===== src/rtl/dmem_port_arbiter.sv =====
// dmem_port_arbiter
// Shares one single-port, 1-cycle-latency data memory between the core
// load/store port (c_*) and an external loader/debug port (x_*). At most one
// access is granted per cycle; read data is returned the following cycle.
//
// state     | meaning
// last_x    | 1 = external port owned the most recent grant, 0 = core
// wait_cnt  | consecutive cycles the core has been stalled (saturating)
// rsp_c/x   | a read granted last cycle returns its data this cycle

module dmem_port_arbiter #(
    parameter int AW       = 32,
    parameter int DW       = 32,
    parameter int MAX_WAIT = 4
) (
    input  logic          clk,
    input  logic          rst,
    input  logic          c_req,
    input  logic          c_we,
    input  logic [AW-1:0] c_addr,
    input  logic [DW-1:0] c_wdata,
    output logic          c_gnt,
    output logic          c_stall,
    output logic          c_rvalid,
    output logic [DW-1:0] c_rdata,
    input  logic          x_req,
    input  logic          x_we,
    input  logic [AW-1:0] x_addr,
    input  logic [DW-1:0] x_wdata,
    input  logic          x_lock,
    output logic          x_gnt,
    output logic          x_rvalid,
    output logic [DW-1:0] x_rdata,
    output logic          m_en,
    output logic          m_we,
    output logic [AW-1:0] m_addr,
    output logic [DW-1:0] m_wdata,
    input  logic [DW-1:0] m_rdata
);

    localparam logic [3:0] WAIT_LIM = 4'(MAX_WAIT);

    logic       last_x, last_x_nxt;
    logic [3:0] wait_cnt, wait_cnt_nxt;
    logic       rsp_c, rsp_x, rsp_c_nxt, rsp_x_nxt;
    logic       gnt_c, gnt_x;

    // State register; last owner resets to external so the core wins the first tie.
    always_ff @(posedge clk or negedge rst) begin
        if (!rst) begin
            last_x   <= 1'b1;
            wait_cnt <= '0;
            rsp_c    <= 1'b0;
            rsp_x    <= 1'b0;
        end else begin
            last_x   <= last_x_nxt;
            wait_cnt <= wait_cnt_nxt;
            rsp_c    <= rsp_c_nxt;
            rsp_x    <= rsp_x_nxt;
        end
    end

    // Grant selection: single requester, then core starvation limit, then external lock, then round-robin.
    always_comb begin
        gnt_c = 1'b0;
        gnt_x = 1'b0;
        if (rst) begin
            if (c_req && !x_req) begin
                gnt_c = 1'b1;
            end else if (x_req && !c_req) begin
                gnt_x = 1'b1;
            end else if (c_req && x_req) begin
                if (wait_cnt == WAIT_LIM)
                    gnt_c = 1'b1;
                else if (x_lock && last_x)
                    gnt_x = 1'b1;
                else if (last_x)
                    gnt_c = 1'b1;
                else
                    gnt_x = 1'b1;
            end
        end
    end

    // Next-state: owner tracking, core wait counter and one-cycle read response flags.
    always_comb begin
        last_x_nxt = last_x;
        if (gnt_c || gnt_x)
            last_x_nxt = gnt_x;
        wait_cnt_nxt = '0;
        if (c_req && !gnt_c)
            wait_cnt_nxt = (wait_cnt == WAIT_LIM) ? wait_cnt : wait_cnt + 4'd1;
        rsp_c_nxt = gnt_c && !c_we;
        rsp_x_nxt = gnt_x && !x_we;
    end

    // Outputs: grant strobes, memory mux from the winner, read data gated during reset.
    always_comb begin
        c_gnt    = gnt_c;
        x_gnt    = gnt_x;
        c_stall  = rst && c_req && !gnt_c;
        m_en     = gnt_c || gnt_x;
        m_we     = 1'b0;
        m_addr   = '0;
        m_wdata  = '0;
        if (gnt_c) begin
            m_we    = c_we;
            m_addr  = c_addr;
            m_wdata = c_wdata;
        end else if (gnt_x) begin
            m_we    = x_we;
            m_addr  = x_addr;
            m_wdata = x_wdata;
        end
        c_rvalid = rsp_c;
        x_rvalid = rsp_x;
        c_rdata  = rst ? m_rdata : '0;
        x_rdata  = rst ? m_rdata : '0;
    end

endmodule


===== config.mk =====
export PLATFORM = asap7
export DESIGN_NAME = dmem_port_arbiter
export DESIGN_NICKNAME = d
export VERILOG_FILES = /design/src/rtl/dmem_port_arbiter.sv
export SDC_FILE = /design/constraint.sdc
export NUM_CORES = 1
export LEC_CHECK = 0
export ABC_AREA = 1
export BUFFER_PORTS_ARGS = -buffer_cell BUFx2_ASAP7_75t_R
export CAP_MARGIN = 20
export CORE_UTILIZATION = 32
export CORNER = BC
export DETAILED_ROUTE_END_ITERATION = 12
export HOLD_SLACK_MARGIN = 8.0
export PLACE_DENSITY = 0.81
export SLEW_MARGIN = 40
export SYNTH_ARGS = -nofsm -noshare
export SYNTH_HDL_FRONTEND = slang
export SYNTH_SLANG_ARGS = --single-unit

===== constraint.sdc =====
# times in ps, capacitances in fF
create_clock -name clk -period 190 [get_ports clk]
set_input_delay 38 -clock clk [delete_from_list [all_inputs] [get_ports clk]]
set_output_delay 38 -clock clk [all_outputs]
set_load 3 [all_outputs]

# After elaboration in Yosys (flattened, before gate mapping)
# Index checks and enable logic that the tools add are counted.
[totals]
input_bits = 167
register_bits = 7
wordCells = 45
out_inout_bits = 135
[op_classes]
add_sub_neg = 1
muxes = 23
reduce_logical = 15
n_eq_ne = 2
[ops]
columns = ["operator", "count"]
rows = [
  ["$mux W32", 5],
  ["$mux W1", 16],
  ["$logic_and A1 B1 Y1", 9],
  ["$mux W4", 2],
  ["$logic_not A1 Y1", 5],
  ["$add A4 B1 Y4 const B", 1],
  ["$eq A4 B3 Y1 const B", 1],
  ["$ne A2 B2 Y1 const B", 1],
  ["$logic_or A1 B1 Y1", 1],
]

# Logic depth before layout (Yosys ltp)
# Gate-level depths: netlist (run 1).
[depth]
ltp_word = 10
depth_mapped = 8
ltp_nobuf = 6

# Least setup slack after synthesis (run 1)
# OpenSTA, ideal clock, no wires.
[synth_timing]
path_kind = "reg-to-output"
startpoint = "register wait_cnt[2]"
endpoint = "output m_addr[10]"
stages_incl_launch_ff = 9
path_buffers = 2
t_required_ps = 152.0
setup_slack_ps = -10.0
arrival_ps = 162.0
cell_sequence = "DFFASRHQNx1 > INVx1 > NAND2x1 > OAI21x1 > AOI21x1 > BUFx3 > BUFx6f > NAND2x1 > NAND2x1"
[synth_via]
elab_chain_cells = 8
elab_cells_between_ends = 13
classes_between = "eq/ne: 1; mux: 12"
[synth_lines]
columns = ["element", "line_no", "source"]
rows = [
  ["start: declaration", "44", "logic [3:0] wait_cnt, wait_cnt_nxt;"],
  ["start signal: assignment", "57", "wait_cnt <= wait_cnt_nxt;"],
  ["$eq A4 B3 Y1 *", "73", "if (wait_cnt == WAIT_LIM)"],
  ["$mux W1", "73", ""],
  ["$mux W1", "72", "end else if (c_req && x_req) begin"],
  ["$mux W1", "70", "end else if (x_req && !c_req) begin"],
  ["$mux W1", "68", "if (c_req && !x_req) begin"],
  ["$mux W1", "67", "if (rst) begin"],
  ["$mux W32", "110", "end else if (gnt_x) begin"],
  ["$mux W32 *", "106", "if (gnt_c) begin"],
  ["end: declaration", "36", "output logic [AW-1:0] m_addr,"],
]
# Every way passes the cells marked *; elsewhere a longest branch is shown, timed or not.

# Final worst setup path (run 1)
[layout_timing]
startpoint = "register wait_cnt[1]"
endpoint = "output m_addr[6]"
# Same word-level chain as after synthesis.

==> impl_metrics.csv, run 1 <==
group,metric,value,unit
synth,yosysUniqueCellTypes,16,
floorplanning,die_y,11.7,um
floorplanning,initial_utilization,32.9,%
cts,cts_max_path_buffers,2,
finish,nets,787,
synth,ys_ff_latch,7,
worst_setup_path,crit_path_start_kind,"flop",
worst_setup_path,required,152,ps
sta,max_freq,4160,MHz
run,cap_violations,0,
routing,drc_errors,0,
cts,cts_root_buf,"BUFx2",
sta,period_share,126,%
grt,grt_use_m4,7.95,%
sta,setup_viol_count_final,68,
finish,fill_cells,436,
sta,min_period,240,ps
sta,finalSetupTns,-3139,ps
cts,htree_levels,1,
synth,syn_area_per_cell,0.0924,um2
grt,grt-busiest-layer,"M3",
synth,syn_area,29.9,um2
sta,rsz0062_at_grt,"yes",
place,place_hpwl,1090,um
floorplanning,row_count,35,
worst_setup_path,cp_common_cell,"NAND2x1",
finish,multi_input_area,25.7,um2
floorplanning,dieWidth,11.7,um
floorplanning,dieArea,136,um2
worst_setup_path,slowest_delay,46,ps
finish,final_area,60.2,um2
worst_setup_path,cp_cell_sequence,"BUFx3, NAND2x1, OAI21x1, AOI21x1, BUFx6f, BUFx12f, NAND2x1, NAND2x1, BUFx3",
grt,grt_max_degree,40,
cts,ctsHoldBuffers,0,
sta,maxSlewHeadroom,78.8,%
routing,wirelength,1240,um
grt,grt_pass1_wl,1870,um
grt,grt_usage,10.6,%
grt,globalRoutem3Util,20.5,%
grt,overflow,0,
routing,num_vias,3686,
routing,viasPerCell,5.35,
routing,dr.pass1.iters,3,
cts,clk_pin_slew,11,ps
grt,grt_util_m2,18.6,%
worst_setup_path,crit_path_max_fanout,7,
worst_setup_path,crit_type,"flop to output pin",
finish,final_common_cell,"BUFx2",
sta,hold_viol,0,
power_and_ir_drop,vdd_drop_max,2900,uV
synth,syn_inst,323,
routing,drtIter0Drc,23,
power_and_ir_drop,fin_total_pwr,544,uW
synth,ys_seq_area_share,8.89,%
place,port_buffers,301,
sta,slew_violations,0,
place,gp_congestion,0.622,
finish,drive_gt1_share,70.0,%
routing,wl_per_cell,1.80,um
place,dp_worst_setup_slack,-23.3,ps
sta,worst_clock_skew,1.45,ps
cts,clock_sinks,7,
finish,area_delta_synth_final,102,%
cts,cts_tree,"built",
power_and_ir_drop,power_density,9030,mW/mm2
status,outcome,"complete, but fails checks",
worst_setup_path,crit_slowest_cell,"DFFASRHQNx1",
worst_hold_path,min_path_type,"input port to flop",
sta,fin_ws,-50.2,ps
synth,yosysWarnings,1,
floorplanning,pin_count,302,
status,violations,"setup timing",
cts,cts_buffers,3,
sta,hold_slack,27.2,ps
worst_setup_path,worstPathArrival,202,ps
power_and_ir_drop,cellLeakagePower,0.0451,uW
grt,grt_pass1_vias,3836,
finish,ff_latch_area,2.65,um2
place,postPlaceCellArea,53.6,um2
finish,antenna-diode-count,0,
floorplanning,core,90.8,um2
sta,tightest_slew,67.8,ps
routing,drtAntennaViolNets,0,
finish,final_cell_mix,"246 x BUFx2, 149 x NAND2x1, 71 x BUFx3",
cts,insertion_delay,28,ps
worst_setup_path,crit_path_end_kind,"output pin",
==> cell type report <==
cell class | count | share of cell area, %
clock buffer | 4 | 0.484
inverter | 11 | 0.823
multi-input combinational | 253 | 42.7
sequential | 7 | 4.41
tap | 70 | 3.39
tie | 7 | 0.508
timing repair buffer | 337 | 47.7
==> layer usage <==
layer / part of all wire [%] / wire length [um]
M2: 28 / 352
M3: 43 / 534
M4: 20 / 242
M5: 8.9 / 111
M6: 0 / 0
M7: 0 / 0
==> final timing paths <==
check | cells after the start | slack, ps | endpoint | start
max reg2reg | 7 | 25 | x_rvalid | wait_cnt[3]
max in group asynchronous | 2 | 124 | last_x | rst
max | 9 | -50 | m_addr[6] | wait_cnt[1]
min reg2reg | 2 | 51 | last_x | last_x
min | 3 | 27 | c_rvalid | c_we
min in group asynchronous | 2 | 32 | wait_cnt[1] | rst
==> cell usage after synthesis, drive strengths merged <==
cell	number	share of area, %
NAND2	200	59
BUF	51	13
AND2	36	11
INV	11	1.6
DFFASRHQN	7	8.9
NOR3	4	2.1
AOI21	3	1.2
NOR2	3	0.88
AO21	2	0.59
XOR2	2	1.1
AND4	1	0.34
OAI21	1	0.39
OR2	1	0.29
TIEHI	1	0.15
==> flip-flops by register name (all words and copies together) (netlist names) <==
signal / cells
x_rvalid: 1
c_rvalid: 1
last_x: 1
wait_cnt: 4
==> power breakdown <==
part / switching [uW] / internal (uW) / total, uW
Clock: 21.2 / 27.7 / 48.9
Combinational: 225 / 226 / 451
Sequential: 2.90 / 41.0 / 43.9
==> repair_timing <==
item	CTS	global route
gates resized for setup	108	25
pin swaps	38	44
setup endpoints to repair	68	68
cloned	2	0
setup buffers	7	1
==> stage by stage <==
stage | utilization [%] | instances
5_1_grt | 66.3 | 689
2_1_floorplan | - | 329
3_3_place_gp | 59.0 | 675
6_report | 66.3 | 689
3_5_place_dp | 59.0 | 675
4_1_cts | 64.8 | 688
==> critical path: cells and delay by family (launching register included) <==
kind,cells,cell delay [ps]
buffers and inverters,4,74
flip-flops,1,46
AND/OR/NAND/NOR,3,26
AO/OA/AOI/OAI,2,24
==> cells by family after synthesis <==
family | share of synthesized area, %
AOI/OAI and AO/OA | 2.15
xor gates and xnor gates | 1.07
buffers and inverters | 14.9
DFF | 8.89
other | 0.146
and+or+nand+nor | 72.8
Note: power is estimated with default switching activity, not from simulation.
==> run 2: changes to the inputs <==
CORE_MARGIN = 1.5   (was not set)
==> run 2 against run 1 <==
Effect of this change:
- the run still ends with setup timing unresolved
- global-route usage down 0.91 points
- clock-buffer cell count is the same
- core utilization is 2.0 points lower
- combinational power down 4%
- highest routed layer unchanged
==> impl_metrics.csv, run 2 (synthesis gave the netlist of run 1 again) <==
group,metric,value,unit
status,outcome,"complete, but fails checks",
status,violations,"setup timing",
worst_setup_path,crit_path_max_fanout,7,
sta,hold_slack,18.4,ps
finish,utilization,64.3,%
worst_setup_path,cp_cell_sequence,"NOR2x1, INVx1, OAI21x1, AOI21x1, BUFx6f, BUFx6f, NAND2x1, NAND2x1, BUFx2",
routing,m4WireLength,276,um
place,dp_worst_setup_slack,-17.7,ps
sta,max_freq,4200,MHz
power_and_ir_drop,p_clk_share,9.2,%
grt,grt_pass1_wl,1980,um
floorplanning,pin_count,302,
sta,min_period,238,ps
worst_hold_path,min_path_type,"input port to async pin",
finish,largest_reg_flops,4,
routing,wl_m3,555,um
floorplanning,core,90.8,um2
place,port_buffers,301,
finish,area_delta_synth_final,95.5,%
grt,grt_max_degree,37,
grt,overflow,0,
sta,worst_clock_skew,1.59,ps
worst_setup_path,reg2reg_from,"last_x",
power_and_ir_drop,seq_power_share,8.4,%
worst_setup_path,crit_path_end_kind,"output pin",
finish,drive_gt1_share,65.2,%
worst_setup_path,cp_top_family,"buffers and inverters",
routing,drc_errors,0,
worst_setup_path,worstPathArrival,200,ps
routing,dr.pass1.iters,2,
floorplanning,dieArea,160,um2
sta,setup_viol_count_final,68,
power_and_ir_drop,vdd_drop_max,2830,uV
routing,wl_per_cell,1.99,um
worst_setup_path,slowest_delay,46,ps
place,place_hpwl,1260,um
floorplanning,die_y,12.7,um
worst_setup_path,crit_path_start_kind,"flop",
sta,maxSlewHeadroom,81.4,%
finish,nets,789,
worst_setup_path,r2r_slack,28,ps
routing,num_vias,3631,
cts,htree_levels,1,
worst_setup_path,worstSetupPathDepth,9,
floorplanning,initial_utilization,32.9,%
floorplanning,dieWidth,12.7,um
power_and_ir_drop,p_int,288,uW
sta,tightest_slew,59.4,ps
grt,grt_pass1_vias,3837,
power_and_ir_drop,cellLeakagePower,0.0426,uW
finish,fill_cells,491,
finish,final_cell_mix,"252 x BUFx2, 177 x NAND2x1, 64 x BUFx3",
cts,cts_tree,"built",
power_and_ir_drop,netSwitchingPower,239,uW
routing,drtIter0Drc,17,
worst_setup_path,path_buf_inv,4,
grt,grt_usage,9.66,%
power_and_ir_drop,power_density,9030,mW/mm2
routing,viasPerCell,5.25,
routing,drtAntennaViolNets,0,
power_and_ir_drop,p_sw_share,45.4,%
worst_setup_path,crit_slowest_cell,"DFFASRHQNx1",
worst_setup_path,required,152,ps
worst_setup_path,crit_type,"flop to output pin",
sta,rsz0062_at_grt,"yes",
sta,slew_violations,0,
cts,cts_root_buf,"BUFx2",
routing,wirelength,1370,um
cts,insertion_delay,28,ps
sta,period_share,125,%
worst_setup_path,r2r_end,"x_rvalid",
power_and_ir_drop,p_comb_share,82.4,%
finish,final_common_cell,"BUFx2",
worst_setup_path,reg2reg_depth,7,
sta,hold_viol,0,
sta,fin_ws,-47.9,ps
cts,cts_max_path_buffers,2,
floorplanning,row_count,35,
finish,ff_latch_area,2.65,um2
run,cap_violations,0,
finish,largest_register,"wait_cnt",
finish,antenna-diode-count,0,
finish,multi_input_area,24.0,um2
cts,clock_sinks,7,
cts,clk_pin_slew,11,ps
place,gp_congestion,0.578,
cts,cts_buffers,3,
routing,wl_m2,408,um
[run 2: power by group through the flow]
stage               clock [uW]  combinational, uW  sequential (uW)
floorplan                    0                215             45.1
global placement             0                388             44.7
detailed placement           0                391             45.0
CTS                       49.1                416             44.2
global route              52.0                451             44.4
finish                    48.6                434             44.2
[run 2: worst max-delay path by stage]
stage,from,end,slack (ps)
3_5_place_dp,x_lock,m_addr[22],-18
5_1_grt,last_x,m_addr[16],-57
6_report,last_x,m_addr[3],-48
2_1_floorplan,wait_cnt[2],m_addr[10],-3
3_3_place_gp,x_lock,m_wdata[0],-17
4_1_cts,wait_cnt[0],m_addr[9],-48
[run 2: through the flow]
step           power [uW]  TNS (ps)  instance area (um2)  cells
2_1_floorplan         260     -61.6                 31.1    329
3_3_place_gp          433      -979                 54.0    682
3_5_place_dp          436      -965                 54.0    682
4_1_cts               509     -2934                 56.4    688
5_1_grt               547     -3613                 58.4    691
6_report              527     -2969                 58.4    691
[run 2: layout make-up]
class                           count  area share [%]
Timing Repair Buffer              339            48.9
Multi-Input combinational cell    253            41.2
Sequential cell                     7            4.55
Tap cell                           70            3.50
Inverter                           11           0.824
Tie cell                            7           0.525
Clock buffer                        4           0.500
[run 2: timing repair]
| item | CTS | global route |
|---|---|---|
| pin swaps | 7 | 19 |
| endpoints found under the setup margin | 67 | 68 |
| endpoints found under the hold margin | 0 | 0 |
| gates cloned | 1 | 1 |
| gates resized for setup | 63 | 42 |
| setup buffers | 1 | 3 |
| hold buffers | 0 | 0 |
[run 2: routing by layer]
layer  GRT usage (%)  vias up  share of wire, %
M6                 0        0                 0
M5              5.68        0               9.8
M4              8.77      120                20
M7                 0        -                 0
M1                 -     1506                 -
M3              17.5      359                40
M2              16.1     1646                30
==> run 3: changes to the inputs <==
CORE_UTILIZATION = 35   (was 32)
PLACE_DENSITY = 0.84   (was 0.81)
clock period = 250 ps   (was 190 ps; I/O delays follow)
==> run 3 against run 2 <==
Effect of this change:
- the flow still finishes with violations (setup timing)
- cell count shrank 0.14%
- worst setup slack better by 35 ps
- routed wire length increased by 13%
- critical path depth increased by 1
- clock skew is 0.46 ps lower
- sequential power is 24% lower
- power down 17%
- combinational power decreased by 15%
- via count up 6.0%
- design area is 8.0% higher
- critical endpoint is now m_wdata[0]
==> impl_metrics.csv, run 3 (synthesis gave the netlist of run 1 again) <==
group,metric,value,unit
routing,wirelength,1550,um
power_and_ir_drop,cellLeakagePower,0.0489,uW
sta,rsz0062_at_grt,"yes",
place,port_buffers,301,
routing,wl_per_cell,2.24,um
floorplanning,core,81.8,um2
grt,grt_max_degree,40,
sta,max_freq,3810,MHz
routing,num_vias,3848,
sta,maxSlewHeadroom,79.9,%
place,place_hpwl,1250,um
place,dp_worst_setup_slack,9.37,ps
sta,min_period,263,ps
cts,cts_buffers,3,
routing,drtIter0Drc,21,
run,cap_violations,0,
sta,tightest_slew,64.2,ps
worst_setup_path,worstPathArrival,213,ps
floorplanning,dieArea,150,um2
finish,drive_gt1_share,72.3,%
status,outcome,"complete, but fails checks",
cts,htree_levels,1,
power_and_ir_drop,p_sw_share,45.3,%
worst_setup_path,crit_path_start_kind,"flop",
power_and_ir_drop,power_density,6930,mW/mm2
cts,cts_tree,"built",
cts,cts_root_buf,"BUFx2",
worst_hold_path,min_path_type,"input port to flop",
worst_setup_path,crit_path_end_kind,"output pin",
routing,viasPerCell,5.58,
finish,largest_register,"wait_cnt",
power_and_ir_drop,netSwitchingPower,198,uW
grt,grt_pass1_vias,3889,
finish,largest_reg_flops,4,
cts,ctsHoldBuffers,0,
sta,hold_viol,0,
sta,worst_clock_skew,1.13,ps
grt,overflow,0,
worst_setup_path,required,200,ps
finish,nets,792,
finish,final_cell_mix,"239 x BUFx2, 134 x NAND2x1, 80 x BUFx3",
finish,area_delta_synth_final,111,%
routing,dr.pass1.iters,2,
worst_setup_path,crit_type,"flop to output pin",
power_and_ir_drop,p_clk_share,8.3,%
cts,insertion_delay,27,ps
power_and_ir_drop,vdd_drop_max,1890,uV
cts,clk_pin_slew,11,ps
finish,final_common_cell,"BUFx2",
grt,grt_usage,11.6,%
routing,drtAntennaViolNets,0,
sta,period_share,105,%
cts,cts_max_path_buffers,2,
floorplanning,initial_utilization,36.5,%
routing,drc_errors,0,
sta,fin_ws,-12.6,ps
power_and_ir_drop,p_int,239,uW
finish,utilization,77.1,%
floorplanning,die_y,12.2,um
floorplanning,row_count,33,
cts,clock_sinks,7,
finish,antenna-diode-count,0,
floorplanning,dieWidth,12.2,um
sta,setup_viol_count_final,65,
worst_setup_path,crit_path_max_fanout,5,
power_and_ir_drop,p_comb_share,84.1,%
power_and_ir_drop,seq_power_share,7.6,%
status,violations,"setup timing",
grt,grt_pass1_wl,2180,um
sta,slew_violations,0,
place,gp_congestion,0.596,
floorplanning,pin_count,302,
==> run 3: cell types whose count changed in the layout (fill, tap and decap cells not counted) <==
cell and change:
BUFx16f +5, BUFx12f +1, BUFx3 +16, BUFx24 +3
NAND2x1 -43, BUFx4f +1, BUFx2 -13, BUFx6f -10
NAND2x2 +43
==> run 3: path summary, 6_finish.rpt <==
path,from,endpoint,slack (ps),cells past startpoint
min reg2reg,last_x,last_x,55,2
max,wait_cnt[3],m_wdata[0],-13,10
min in group asynchronous,rst,wait_cnt[0],45,2
max in group asynchronous,rst,last_x,167,2
max reg2reg,wait_cnt[3],wait_cnt[2],52,10
min,x_we,x_rvalid,40,3
==> run 3: metrics by stage <==
stage	area [um2]	hold slack (ps)	TNS [ps]	power, uW	instances
after floorplan	30.1	24.2	0	191	329
after CTS	60.1	39.9	-334	416	682
after detailed placement	52.1	55.2	0	322	654
after global routing	63.0	40.2	-1044	452	690
final	63.0	39.9	-505	437	690
after global placement	52.1	55.8	0	319	654
==> run 3: critical path, cell delays in order, from the launching register on <==
cell and delay (ps):
DFFASRHQNx1 44, INVx1 14, NOR2x1 13, AOI21x1 14, AOI21x1 11, BUFx6f 16
BUFx6f 14, BUFx24 19, NAND2x2 11, NAND2x1 7, BUFx3 15
==> run 3: metal layers <==
layer	wire, um	track usage (%)	part of all wire, %	up-vias
M7	0	0	0	-
M4	297	9.41	19	120
M1	-	-	-	1512
M3	646	21.3	42	414
M6	0	0	0	0
M5	147	6.60	9.5	0
M2	456	20.1	29	1802
==> run 3: timing repair <==
item	CTS	global route
setup buffers	15	7
setup endpoints to repair	65	66
gates resized for setup	123	38
hold endpoints to repair	0	0
cloned	9	2
pin swaps	9	10
==> run 3: layout make-up <==
| type | count | area [um2] |
|---|---|---|
| flip-flops and latches | 7 | 2.65 |
| repair buffers | 342 | 30.8 |
| multi-input cells | 253 | 26.6 |
| well taps | 66 | 1.92 |
| clock buffers | 4 | 0.292 |
| inverters | 11 | 0.481 |
| tie cells | 7 | 0.306 |
| fillers | 382 | 18.7 |
==> run 3: power groups by stage <==
stage	logic [uW]	registers [uW]	clock network (uW)
floorplan	157	34.3	0
global placement	284	34.9	0
detailed placement	287	35.0	0
CTS	346	33.5	36.5
global route	381	33.6	37.9
finish	367	33.4	36.2
